This run uses the IHP SG13G2 PDK with a modified .lib file. The gates' delay, capacitance and power values were changed, so the results differ from those of the original IHP SG13G2. The other PDK files (.lef, .gds, wire RC) are unchanged.

## src/rtl/seg7_pkg.sv

```systemverilog
// seg7_pkg: shared constants, types and helpers for the 4-digit
// 7-segment scan controller.
//   - SEG_BLANK / SEG_DASH : active-low segment patterns {g,f,e,d,c,b,a}
//   - NDIG, VAL_W, BCD_W   : display geometry and datapath widths
//   - state_t              : conversion FSM states
//   - dd_adjust()          : one double-dabble correction step (add 3 to
//                            every BCD nibble >= 5)
package seg7_pkg;

  localparam int NDIG  = 4;
  localparam int VAL_W = 14;
  localparam int BCD_W = 4 * NDIG;

  localparam logic [6:0]       SEG_BLANK = 7'b1111111;
  localparam logic [6:0]       SEG_DASH  = 7'b0111111;
  localparam logic [VAL_W-1:0] VAL_MAX   = 14'd9999;

  typedef enum logic [1:0] {
    IDLE   = 2'd0,
    SHIFT  = 2'd1,
    COMMIT = 2'd2
  } state_t;

  // Correction applied before each shift so that a nibble reaching >= 10
  // after the shift carries into the next nibble.
  function automatic logic [BCD_W-1:0] dd_adjust(input logic [BCD_W-1:0] bcd);
    logic [BCD_W-1:0] res;
    logic [3:0]       nib;
    res = bcd;
    for (int i = 0; i < NDIG; i++) begin
      nib = bcd[4*i +: 4];
      if (nib >= 4'd5) res[4*i +: 4] = nib + 4'd3;
    end
    return res;
  endfunction

endpackage

```

## src/rtl/seg7_scan_ctrl_decode.sv

```systemverilog
// seg7_decode: purely combinational BCD digit to active-low 7-segment
// pattern, bit order {g,f,e,d,c,b,a}. Codes 10..15 map to blank.
//   digit : in  4  BCD digit
//   seg   : out 7  active-low segment pattern
module seg7_decode
  import seg7_pkg::*;
(
  input  logic [3:0] digit,
  output logic [6:0] seg
);

  always_comb begin
    seg = SEG_BLANK;
    case (digit)
      4'd0:    seg = 7'b1000000;
      4'd1:    seg = 7'b1111001;
      4'd2:    seg = 7'b0100100;
      4'd3:    seg = 7'b0110000;
      4'd4:    seg = 7'b0011001;
      4'd5:    seg = 7'b0010010;
      4'd6:    seg = 7'b0000010;
      4'd7:    seg = 7'b1111000;
      4'd8:    seg = 7'b0000000;
      4'd9:    seg = 7'b0010000;
      default: seg = SEG_BLANK;
    endcase
  end

endmodule

```

## src/rtl/seg7_scan_ctrl.sv

```systemverilog
// seg7_scan_ctrl: 4-digit common-anode 7-segment driver.
// A 14-bit binary value is handshaked in, converted to BCD by a
// sequential shift-add-3 engine (one bit per clock), committed to the
// displayed digit registers, and scanned out one digit per refresh slot.
//   clk      : in  1   system clock
//   reset    : in  1   asynchronous active-high reset
//   value    : in  14  binary value to display (0..9999 legal)
//   load     : in  1   capture request, honoured only while busy=0
//   blank_lz : in  1   leading-zero blanking enable (live)
//   busy     : out 1   conversion in progress
//   an       : out 4   anode enables, active-low one-hot
//   seg      : out 7   segments {g,f,e,d,c,b,a}, active-low
module seg7_scan_ctrl
  import seg7_pkg::*;
#(
  parameter int REFRESH_DIV = 100000
) (
  input  logic             clk,
  input  logic             reset,
  input  logic [VAL_W-1:0] value,
  input  logic             load,
  input  logic             blank_lz,
  output logic             busy,
  output logic [NDIG-1:0]  an,
  output logic [6:0]       seg
);

  localparam int               CNT_W    = $clog2(REFRESH_DIV);
  localparam logic [CNT_W-1:0] CNT_LAST = CNT_W'(REFRESH_DIV - 1);

  // ---------------------------------------------------------------------
  // Conversion state
  // ---------------------------------------------------------------------
  state_t                    state_q,    state_d;
  logic [VAL_W-1:0]          shreg_q,    shreg_d;
  logic [BCD_W-1:0]          bcd_q,      bcd_d;
  logic [3:0]                bitcnt_q,   bitcnt_d;
  logic                      ovf_pend_q, ovf_pend_d;

  // Displayed state
  logic [NDIG-1:0][3:0]      digits_q,   digits_d;
  logic                      ovf_q,      ovf_d;

  // Scan state
  logic [CNT_W-1:0]          refcnt_q,   refcnt_d;
  logic [1:0]                idx_q,      idx_d;

  always_comb begin
    state_d    = state_q;
    shreg_d    = shreg_q;
    bcd_d      = bcd_q;
    bitcnt_d   = bitcnt_q;
    ovf_pend_d = ovf_pend_q;
    digits_d   = digits_q;
    ovf_d      = ovf_q;
    case (state_q)
      IDLE: begin
        if (load) begin
          shreg_d    = value;
          bcd_d      = '0;
          bitcnt_d   = 4'(VAL_W - 1);
          // Out-of-range values still run the full-length conversion; the
          // flag only selects the dash pattern once committed.
          ovf_pend_d = (value > VAL_MAX);
          state_d    = SHIFT;
        end
      end
      SHIFT: begin
        {bcd_d, shreg_d} = {dd_adjust(bcd_q), shreg_q} << 1;
        if (bitcnt_q == 4'd0) begin
          state_d = COMMIT;
        end else begin
          bitcnt_d = bitcnt_q - 4'd1;
        end
      end
      COMMIT: begin
        digits_d = bcd_q;
        ovf_d    = ovf_pend_q;
        state_d  = IDLE;
      end
      default: state_d = IDLE;
    endcase
  end

  // Free-running slot counter; the FSM never stalls the scan.
  always_comb begin
    refcnt_d = refcnt_q + CNT_W'(1);
    idx_d    = idx_q;
    if (refcnt_q == CNT_LAST) begin
      refcnt_d = '0;
      idx_d    = idx_q + 2'd1;
    end
  end

  always_ff @(posedge clk or posedge reset) begin
    if (reset) begin
      state_q    <= IDLE;
      shreg_q    <= '0;
      bcd_q      <= '0;
      bitcnt_q   <= '0;
      ovf_pend_q <= 1'b0;
      digits_q   <= '0;
      ovf_q      <= 1'b0;
      refcnt_q   <= '0;
      idx_q      <= '0;
    end else begin
      state_q    <= state_d;
      shreg_q    <= shreg_d;
      bcd_q      <= bcd_d;
      bitcnt_q   <= bitcnt_d;
      ovf_pend_q <= ovf_pend_d;
      digits_q   <= digits_d;
      ovf_q      <= ovf_d;
      refcnt_q   <= refcnt_d;
      idx_q      <= idx_d;
    end
  end

  assign busy = (state_q != IDLE);

  // ---------------------------------------------------------------------
  // Display path
  // ---------------------------------------------------------------------
  logic [NDIG-1:0][6:0] dec_seg;

  for (genvar g = 0; g < NDIG; g++) begin : g_dec
    seg7_decode u_dec (
      .digit (digits_q[g]),
      .seg   (dec_seg[g])
    );
  end

  // lz[i] is set when digit i and every more-significant digit are zero,
  // i.e. digit i lies above the most-significant nonzero digit.
  logic [NDIG-1:0] lz;

  always_comb begin
    lz[NDIG-1] = (digits_q[NDIG-1] == 4'd0);
    for (int i = NDIG - 2; i >= 0; i--) begin
      lz[i] = lz[i+1] && (digits_q[i] == 4'd0);
    end
  end

  always_comb begin
    seg = dec_seg[idx_q];
    if (ovf_q) begin
      seg = SEG_DASH;
    end else if (blank_lz && (idx_q != 2'd0) && lz[idx_q]) begin
      seg = SEG_BLANK;
    end
  end

  assign an = ~(NDIG'(1) << idx_q);

endmodule

```

## config.mk

```make
export PLATFORM = ihp-sg13g2
export DESIGN_NAME = seg7_scan_ctrl
export DESIGN_NICKNAME = d
export VERILOG_FILES = /design/src/rtl/seg7_pkg.sv /design/src/rtl/seg7_scan_ctrl_decode.sv /design/src/rtl/seg7_scan_ctrl.sv
export SDC_FILE = /design/constraint.sdc
export NUM_CORES = 1
export LEC_CHECK = 0
export CORE_MARGIN = 35
export CORE_UTILIZATION = 35
export CTS_CLUSTER_SIZE = 6
export DETAILED_ROUTE_END_ITERATION = 10
export DONT_BUFFER_PORTS = 1
export GPL_TIMING_DRIVEN = 0
export HOLD_SLACK_MARGIN = 0.03
export LIB_FILES = /design/modified/sg13g2_stdcell_typ_1p20V_25C.lib
export REMOVE_ABC_BUFFERS = 1
export SYNTH_ARGS = -nofsm -noshare
export SYNTH_HDL_FRONTEND = slang
export SYNTH_HIERARCHICAL = 1
export SYNTH_SLANG_ARGS = --single-unit
```

## constraint.sdc

```tcl
create_clock -name clk -period 1.6 [get_ports clk]
set_clock_uncertainty 0.05 [all_clocks]
set_input_delay 0.32 -clock clk [delete_from_list [all_inputs] [get_ports clk]]
set_output_delay 0.32 -clock clk [all_outputs]
set_load 0.05 [all_outputs]
```

## ihp-sg13g2_excerpts/config.mk

```make
# Some lines of ihp-sg13g2/config.mk
# The design's config.mk overrides what is set with ?=.
export DONT_USE_CELLS += \
sg13g2_lgcp_1 \
sg13g2_sighold \
sg13g2_slgcp_1 \
sg13g2_dfrbp_2
export IO_PLACER_V ?= Metal2
export IO_PLACER_H ?= Metal3
export MIN_ROUTING_LAYER    ?= Metal2
export MAX_ROUTING_LAYER    ?= Metal5
```

## ihp-sg13g2_excerpts/tech.lef

```lef
# Some lines of ihp-sg13g2/lef/sg13g2_tech.lef
LAYER Metal1
  TYPE ROUTING ;
  DIRECTION HORIZONTAL ;
  PITCH 0.42 ;
  WIDTH 0.16 ;
END Metal1
LAYER Metal2
  TYPE ROUTING ;
  DIRECTION VERTICAL ;
  PITCH 0.48 ;
  WIDTH 0.20 ;
END Metal2
LAYER Metal3
  TYPE ROUTING ;
  DIRECTION HORIZONTAL ;
  PITCH 0.42 ;
  WIDTH 0.20 ;
END Metal3
LAYER Metal4
  TYPE ROUTING ;
  DIRECTION VERTICAL ;
  PITCH 0.48 ;
  WIDTH 0.20 ;
END Metal4
LAYER Metal5
  TYPE ROUTING ;
  DIRECTION HORIZONTAL ;
  PITCH 0.42 ;
  WIDTH 0.20 ;
END Metal5
# Some lines of ihp-sg13g2/lef/sg13g2_stdcell.lef
SITE CoreSite
  CLASS CORE ;
  SIZE 0.48 BY 3.78 ;
END CoreSite
```

## ihp-sg13g2_excerpts/setRC.tcl

```tcl
# Some lines of ihp-sg13g2/setRC.tcl
# Resistance in kohm and capacitance in pF, per um of wire. Final timing uses extracted values instead.
set_layer_rc -layer Metal2 -resistance 2.53519E-03 -capacitance 1.69121E-04
set_layer_rc -layer Metal3 -resistance 1.54329E-03 -capacitance 1.82832E-04
set_layer_rc -layer Metal4 -resistance 6.31424E-04 -capacitance 1.66454E-04
set_layer_rc -layer Metal5 -resistance 6.84051E-04 -capacitance 8.57431E-05
set_wire_rc -signal -resistance 2.07259E-03 -capacitance 1.73072E-04
set_wire_rc -clock -resistance 2.48603E-03 -capacitance 1.44812E-04
```

## ihp-sg13g2_excerpts/modified/cells.lib

```liberty
/* Modified .lib (not the original IHP SG13G2 values) */
/* An excerpt, not the whole library; the values are the modified ones that the flow read. Cells:
   for some kinds of gate, the type with the most total area after synthesis. Some cells of the
   worst setup path after synthesis are included. Some of that path's arcs have their delay table,
   with only the index points near the path's slews and loads. Further tables are examples, with
   their first few index points only. Everything else is left out. */
/* /design/modified/sg13g2_stdcell_typ_1p20V_25C.lib (modified) */
library (sg13g2_stdcell_typ_1p20V_25C) {
  delay_model : table_lookup;
  capacitive_load_unit (1,pf);
  leakage_power_unit : "1pW";
  time_unit : "1ns";
  voltage_unit : "1V";
  input_threshold_pct_fall : 50;
  input_threshold_pct_rise : 50;
  nom_voltage : 1.2;
  output_threshold_pct_fall : 50;
  output_threshold_pct_rise : 50;
  slew_lower_threshold_pct_fall : 20;
  slew_lower_threshold_pct_rise : 20;
  slew_upper_threshold_pct_fall : 80;
  slew_upper_threshold_pct_rise : 80;
  power_lut_template (POWER_7x7ds1) {
    variable_1 : input_transition_time;
    variable_2 : total_output_net_capacitance;
  }
  lu_table_template (TIMING_DELAY_7x7ds1) {
    variable_1 : input_net_transition;
    variable_2 : total_output_net_capacitance;
  }
  power_lut_template (passive_POWER_7x1ds1) {
    variable_1 : input_transition_time;
  }
  cell (sg13g2_a22oi_1) {
    area : 10.8486;
    cell_leakage_power : 223.573;
    pin (Y) {
      direction : "output";
      function : "!((A1*A2)+(B1*B2))";
      max_capacitance : 0.3;
      timing () {
        related_pin : "A1";
        timing_sense : negative_unate;
        timing_type : combinational;
        cell_rise (TIMING_DELAY_7x7ds1) {
          index_1 ("0.0186, 0.0966, 0.174");
          index_2 ("0.001, 0.0234");
          values ( \
            "0.0389342, 0.133596", \
            "0.0590602, 0.157576", \
            "0.0710284, 0.177537" \
          );
        }
      }
    }
    pin (A1) {
      direction : "input";
      capacitance : 0.00229667;
    }
    pin (A2) {
      direction : "input";
      capacitance : 0.00229081;
    }
    pin (B1) {
      direction : "input";
      capacitance : 0.00224802;
    }
    pin (B2) {
      direction : "input";
      capacitance : 0.00223139;
    }
  }
  cell (sg13g2_and2_1) {
    area : 9.072;
    cell_leakage_power : 136.234;
    pin (X) {
      direction : "output";
      function : "(A*B)";
      max_capacitance : 0.3;
      timing () {
        related_pin : "A";
        timing_sense : positive_unate;
        timing_type : combinational;
        cell_rise (TIMING_DELAY_7x7ds1) {
          index_1 ("0.0186, 0.0966");
          index_2 ("0.001, 0.0234");
          values ( \
            "0.0636456, 0.129679", \
            "0.0945477, 0.161515" \
          );
        }
      }
    }
    pin (A) {
      direction : "input";
      capacitance : 0.00190692;
    }
    pin (B) {
      direction : "input";
      capacitance : 0.00190209;
    }
  }
  cell (sg13g2_buf_1) {
    area : 7.2576;
    cell_leakage_power : 112.523;
    pin (X) {
      direction : "output";
      function : "A";
      max_capacitance : 0.3;
      timing () {
        related_pin : "A";
        timing_sense : positive_unate;
        timing_type : combinational;
        cell_rise (TIMING_DELAY_7x7ds1) {
          index_1 ("0.0186, 0.0966, 0.174");
          index_2 ("0.001, 0.0234, 0.039");
          values ( \
            "0.0382697, 0.0887925, 0.122346", \
            "0.0638902, 0.114906, 0.148514", \
            "0.0799168, 0.1315, 0.165044" \
          );
        }
      }
    }
    pin (A) {
      direction : "input";
      capacitance : 0.00208232;
    }
  }
  cell (sg13g2_dfrbpq_1) {
    area : 48.9888;
    cell_leakage_power : 755.564;
    pin (Q) {
      direction : "output";
      function : "IQ";
      max_capacitance : 0.3;
      timing () {
        related_pin : "CLK";
        timing_sense : non_unate;
        timing_type : rising_edge;
        cell_rise (TIMING_DELAY_7x7ds1) {
          index_1 ("0.0186, 0.0966, 0.174");
          index_2 ("0.0234, 0.039");
          values ( \
            "0.15952, 0.190708", \
            "0.186985, 0.218256", \
            "0.20538, 0.236643" \
          );
        }
      }
    }
    pin (CLK) {
      direction : "input";
      capacitance : 0.00274198;
      internal_power () {
        rise_power (passive_POWER_7x1ds1) {
          index_1 ("0.0186, 0.0966, 0.174");
          values ( \
            "0.00574434, 0.00554346, 0.00555719" \
          );
        }
      }
    }
    pin (D) {
      direction : "input";
      capacitance : 0.00140542;
    }
    pin (RESET_B) {
      direction : "input";
      capacitance : 0.00503579;
    }
    ff (IQ,IQN) {
      clear : "RESET_B'";
      clocked_on : "CLK";
      next_state : "D";
    }
  }
  cell (sg13g2_inv_1) {
    area : 5.4432;
    cell_leakage_power : 110.256;
    pin (Y) {
      direction : "output";
      function : "!(A)";
      max_capacitance : 0.3;
      timing () {
        related_pin : "A";
        timing_sense : negative_unate;
        timing_type : combinational;
        cell_rise (TIMING_DELAY_7x7ds1) {
          index_1 ("0.0186, 0.0966, 0.174");
          index_2 ("0.001, 0.0234");
          values ( \
            "0.0148066, 0.0611258", \
            "0.02868, 0.0917129", \
            "0.0356107, 0.115942" \
          );
        }
      }
    }
    pin (A) {
      direction : "input";
      capacitance : 0.00212191;
    }
  }
  cell (sg13g2_mux2_1) {
    area : 18.144;
    cell_leakage_power : 266.046;
    pin (X) {
      direction : "output";
      function : "(!S*A0)+(S*A1)";
      max_capacitance : 0.3;
      internal_power () {
        related_pin : "S";
        rise_power (POWER_7x7ds1) {
          index_1 ("0.0186, 0.0966, 0.174");
          index_2 ("0.001, 0.0234");
          values ( \
            "0.00835063, 0.00870078", \
            "0.0082666, 0.00859899", \
            "0.00823789, 0.00850515" \
          );
        }
      }
    }
    pin (A0) {
      direction : "input";
      capacitance : 0.00233566;
    }
    pin (A1) {
      direction : "input";
      capacitance : 0.00242307;
    }
    pin (S) {
      direction : "input";
      capacitance : 0.00424226;
    }
  }
  cell (sg13g2_mux4_1) {
    area : 38.1024;
    pin (X) {
      direction : "output";
      function : "(A0*(!S0*!S1))+(A1*(S0*!S1))+(A2*(!S0*S1))+(A3*(S0*S1))";
      max_capacitance : 0.3;
      timing () {
        related_pin : "A1";
        timing_sense : positive_unate;
        timing_type : combinational;
        cell_fall (TIMING_DELAY_7x7ds1) {
          index_1 ("0.0186, 0.0966");
          index_2 ("0.001, 0.0234, 0.039");
          values ( \
            "0.17958, 0.267867, 0.311354", \
            "0.213493, 0.301855, 0.345813" \
          );
        }
      }
    }
    pin (A0) {
      direction : "input";
      capacitance : 0.00233722;
    }
    pin (A1) {
      direction : "input";
      capacitance : 0.00231818;
    }
    pin (A2) {
      direction : "input";
      capacitance : 0.00233608;
    }
    pin (A3) {
      direction : "input";
      capacitance : 0.00238796;
    }
    pin (S0) {
      direction : "input";
      capacitance : 0.00692898;
    }
    pin (S1) {
      direction : "input";
      capacitance : 0.00421516;
    }
  }
  cell (sg13g2_nand2_1) {
    area : 7.2576;
    cell_leakage_power : 93.4324;
    pin (Y) {
      direction : "output";
      function : "!(A*B)";
      max_capacitance : 0.3;
    }
    pin (A) {
      direction : "input";
      capacitance : 0.00222217;
    }
    pin (B) {
      direction : "input";
      capacitance : 0.00229315;
    }
  }
  cell (sg13g2_nand3_1) {
    area : 9.072;
    pin (Y) {
      direction : "output";
      function : "!(A*B*C)";
      max_capacitance : 0.3;
      timing () {
        related_pin : "C";
        timing_sense : negative_unate;
        timing_type : combinational;
        cell_fall (TIMING_DELAY_7x7ds1) {
          index_1 ("0.0186, 0.0966, 0.174");
          index_2 ("0.001, 0.0234");
          values ( \
            "0.052579, 0.177112", \
            "0.0762615, 0.205862", \
            "0.0918979, 0.230168" \
          );
        }
      }
    }
    pin (A) {
      direction : "input";
      capacitance : 0.00221742;
    }
    pin (B) {
      direction : "input";
      capacitance : 0.00231731;
    }
    pin (C) {
      direction : "input";
      capacitance : 0.00229396;
    }
  }
  cell (sg13g2_nor2_1) {
    area : 7.2576;
    cell_leakage_power : 122.727;
    pin (Y) {
      direction : "output";
      function : "!(A+B)";
      max_capacitance : 0.3;
      timing () {
        related_pin : "B";
        timing_sense : negative_unate;
        timing_type : combinational;
        cell_rise (TIMING_DELAY_7x7ds1) {
          index_1 ("0.0186, 0.0966");
          index_2 ("0.001, 0.0234");
          values ( \
            "0.0343804, 0.162847", \
            "0.0565688, 0.197092" \
          );
        }
      }
    }
    pin (A) {
      direction : "input";
      capacitance : 0.00212848;
    }
    pin (B) {
      direction : "input";
      capacitance : 0.00204334;
    }
  }
  cell (sg13g2_o21ai_1) {
    area : 9.072;
    cell_leakage_power : 195.026;
    pin (Y) {
      direction : "output";
      function : "!((A1+A2)*B1)";
      max_capacitance : 0.3;
      timing () {
        related_pin : "A1";
        timing_sense : negative_unate;
        timing_type : combinational;
        cell_rise (TIMING_DELAY_7x7ds1) {
          index_1 ("0.0186, 0.0966");
          index_2 ("0.001, 0.0234");
          values ( \
            "0.0461206, 0.154303", \
            "0.0657903, 0.176662" \
          );
        }
      }
      internal_power () {
        related_pin : "B1";
        rise_power (POWER_7x7ds1) {
          index_1 ("0.0186, 0.0966");
          index_2 ("0.001, 0.0234");
          values ( \
            "0.00107021, 0.00139475", \
            "0.000973288, 0.00124559" \
          );
        }
      }
    }
    pin (A1) {
      direction : "input";
      capacitance : 0.00232637;
    }
    pin (A2) {
      direction : "input";
      capacitance : 0.00230501;
    }
    pin (B1) {
      direction : "input";
      capacitance : 0.00221464;
    }
  }
  cell (sg13g2_or2_1) {
    area : 9.072;
    cell_leakage_power : 125.236;
    pin (X) {
      direction : "output";
      function : "(A+B)";
      max_capacitance : 0.3;
      timing () {
        related_pin : "A";
        timing_sense : positive_unate;
        timing_type : combinational;
        cell_rise (TIMING_DELAY_7x7ds1) {
          index_1 ("0.0186, 0.0966");
          index_2 ("0.001, 0.0234, 0.039");
          values ( \
            "0.0546757, 0.118671, 0.160801", \
            "0.0907245, 0.155227, 0.197409" \
          );
        }
      }
    }
    pin (A) {
      direction : "input";
      capacitance : 0.001975;
    }
    pin (B) {
      direction : "input";
      capacitance : 0.0018377;
    }
  }
  cell (sg13g2_xnor2_1) {
    area : 14.5152;
    cell_leakage_power : 284.36;
    pin (Y) {
      direction : "output";
      function : "!(A^B)";
      max_capacitance : 0.3;
      timing () {
        related_pin : "A";
        timing_sense : non_unate;
        timing_type : combinational;
        cell_rise (TIMING_DELAY_7x7ds1) {
          index_1 ("0.0186, 0.0966");
          index_2 ("0.001, 0.0234");
          values ( \
            "0.0500444, 0.171502", \
            "0.0753828, 0.201096" \
          );
        }
      }
    }
    pin (A) {
      direction : "input";
      capacitance : 0.00511583;
    }
    pin (B) {
      direction : "input";
      capacitance : 0.00463036;
    }
  }
}
```

(results with the modified .lib)
# The excerpt's cells in the synthesized netlist
# synth_cell_usage
cell	n	total_area_um2
dfrbpq_1	73	3576.2
mux2_1	41	743.9
o21ai_1	40	362.9
nand2_1	44	319.3
mux4_1	7	266.7
nor2_1	36	261.3
a22oi_1	23	249.5
nand3_1	24	217.7
xnor2_1	15	217.7
inv_1	27	147.0
buf_1	14	101.6
or2_1	8	72.6
and2_1	7	63.5
other types (19)	85	894.5
all cells	444	7494.4

# Slew, load and delay along the worst setup path after synthesis
# OpenSTA, ideal clock, no wires.
# synth_path_start
kind	register to output
launch_clock_arrival_ns	0.0000
# synth_arcs
cell	arc	edge_in_out	input_slew_ns	fanout	load_pF	arc_delay_ns
dfrbpq_1	CLK->Q	rise->rise	0.0000	10	0.0270	0.1603
nand2b_1	A_N->Y	rise->rise	0.0848	2	0.0041	0.0824
nand2b_1	A_N->Y	rise->rise	0.0359	1	0.0024	0.0585
nand3_1	C->Y	rise->fall	0.0220	1	0.0023	0.0608
mux4_1	A1->X	fall->fall	0.0519	1	0.0020	0.1980
nor2_1	B->Y	fall->rise	0.0394	1	0.0024	0.0484
nand2_1	B->Y	rise->fall	0.0414	1	0.0500	0.2280
# synth_capture
arrival_ns	0.8363
required_ns	1.2300
setup_slack_ns	0.3937

(results with the modified .lib)
==> qor.yml <==
status: "finished with violations"
violations: "max-fanout violations"
synth_top_area_frac: 0.477
path_clk_slew_ns: 0.02
tritoncts: "built"
tightest_slew_ns: 0.308
power_density_mw_per_mm2: 667
drv_fanout: 1
drive_gt1_frac: 0.0911
ys_seq_area_frac: 0.477
grt_pass1_wl_mm: 20.6
synth_comb_area_leader: "simple AND/OR/NAND/NOR gates"
cts_made_buffers: 17
fin_setup_tns_ns: 0
yosys-top-cells-area: "dfrbpq_1 48%, mux2_1 9.9%, o21ai_1 4.8%, nand2_1 4.3%, mux4_1 3.6%"
drtIter0Drc: 153
ys.flop_type: "dfrbpq_1"
worstSetupStartpointType: "register"
drtPass1Iterations: 4
ff_latch_area_mm2: 0.00358
viasPerCell: 6.60
grt_max_degree: 17
die-area_mm2: 0.0468
synth.area.mux_share: 0.135
critPathMaxFanout: 8
synth_common_cells: "73 x dfrbpq_1, 44 x nand2_1, 41 x mux2_1, 40 x o21ai_1, 36 x nor2_1"
dieWidth_um: 216
hold_violations: 0
finalCritPeriodShare: 0.938
dr_wl_metal3_mm: 6.27
syn_inst: 444
end_kind: "primary output"
final_nets: 507
taps: 0
htreeDepth: 4
die_height_um: 216
power_leakage_nw: 716
critPathKind: "reg -> out"
synth.avg_cell_area_um2: 16.9
synth_most_common_cell: "dfrbpq_1"
cts_sinks: 73
relSlewSlack: 0.877
rows: 37
ant_nets: 0
syn_to_final_growth_pct: 13.7
synth-xor-area-share: 0.0407
clk_latency_ns: 0.21
postLayoutCellArea_mm2: 0.00852
drcViolationCount: 0
cts_root_buf: "buf_8"
grt_overflow: 0
ios: 30
worstPathRequired_ns: 1.23
setup_viol: 0
grt_use_total: 0.0370
fin_crit_ns: 1.50
core_mm2: 0.0204
metal2Wirelength_mm: 6.39
dp_hpwl_mm: 9.89
arrival_ns: 1.13
yosysWarnings: 7
yosysTopAreaCell: "dfrbpq_1"
wl_metal4_um: 366
placed_area_mm2: 0.00767
antenna_found_initial: 0
clk_path_buf_depth: 2
fmaxAchievable_mhz: 666
maxCapViolCount: 0
synthesis.area_mm2: 0.00750
vdd_drop_max_mv: 12.0
ys_types: 32
ys_seq_elements: 73
holdCritPathClass: "in -> reg"
power_mw: 5.68
start_util: 0.367
multi_input_area_mm2: 0.00367
globalplace.congestion: 0.507
wirelength_mm: 13.0
grt_pass1_vias: 3288
route.vias.total: 3262
diodes: 0
drv_slew: 0
io_buffers: 0
synth-compound-area-share: 0.0996
fill_cells: 1208
fin_util: 0.418
synthSimpleGateAreaFrac: 0.211
routedWlPerCell_um: 26.4
-- worst paths after layout --
check | cells after the start | slack [ns] | endpoint | startpoint
hold / removal | 2 | 0.14 | shreg_q[0] | value[0]
max in group asynchronous | 5 | 0.69 | digits_q[6] | reset
setup / recovery | 6 | 0.1 | seg[0] | digits_q[6]
min in group asynchronous | 3 | 0.39 | digits_q[2] | reset
hold reg to reg | 2 | 0.15 | shreg_q[0] | shreg_q[0]
setup reg to reg | 6 | 0.49 | shreg_q[2] | state_q[0]
-- cells in the final DEF (no fill, tap or decap), types with 3 or more instances in the layout --
cell type  instances
inv_1             27
xor2_1             6
nand2b_1          19
nor2b_1            7
nand3_1           24
a21oi_1           11
buf_1             38
mux2_1            41
nand4_1            8
nor3_1             7
xnor2_1           15
mux4_1             7
o21ai_1           40
nand2_2            7
buf_16            16
nand2_1           39
and2_1             7
or2_1              8
buf_2             11
a22oi_1           23
nor4_1             8
or2_2              3
dfrbpq_1          73
nor2_1            36
-- layout make-up --
cell class | count | share of cell area
timing repair buffer | 42 | 0.0366
inverter | 28 | 0.0181
multi-input combinational | 327 | 0.430
sequential | 73 | 0.420
clock buffer | 24 | 0.0954
-- flip-flops by register name, summed over array words and instances (netlist names), 2 cells and up --
signal and flops:
bcd_q 16, bitcnt_q 4, digits_q 16, idx_q 2, refcnt_q 17, shreg_q 14, state_q 2
-- cell families (layout without fill, tap and decap cells) --
group                  after synthesis  count (layout)
AO/OA/AOI/OAI                       77              77
flip-flops                          73              73
AND/OR/NAND/NOR                    181             181
multiplexers                        48              48
XOR/XNOR                            21              21
buffers and inverters               44              94
-- timing repair --
item / CTS / global route
endpoints found under the hold margin: 0 / 0
setup buffers: 0 / 1
gates cloned: 0 / 0
hold buffers: 0 / 0
endpoints found under the setup margin: 4 / 7
gates resized for setup: 4 / 6
pin swaps: 0 / 1
-- metrics by stage --
step,std cells,hold WS [ns],worst slack (ns)
floorplan,428,0.133,0.220
global placement,428,0.141,-0.105
detailed placement,469,0.145,0.160
CTS,493,0.131,0.00593
global route,494,0.130,-0.00483
finish,494,0.139,0.0988
-- where the power goes --
part	internal [mW]	switching (mW)	total, mW
Combinational	0.849	1.22	2.07
Sequential	1.69	0.292	1.98
Clock	1.05	0.584	1.63
Total	3.58	2.10	5.68
-- routing by layer --
layer,vias up,track usage,part of all wire
Metal3,79,0.0646,0.48
Metal1,1714,-,-
Metal2,1469,0.0854,0.49
Metal5,-,0,0
Metal4,0,0,0.028
-- critical path, cell delays in order, from the launching register on --
cell and delay (ns):
dfrbpq_1 0.13, buf_1 0.10, o21ai_1 0.13, nand3_1 0.10
mux4_1 0.22, nor2_1 0.07, nand2_2 0.17
Power figures use the tool's default switching activity.
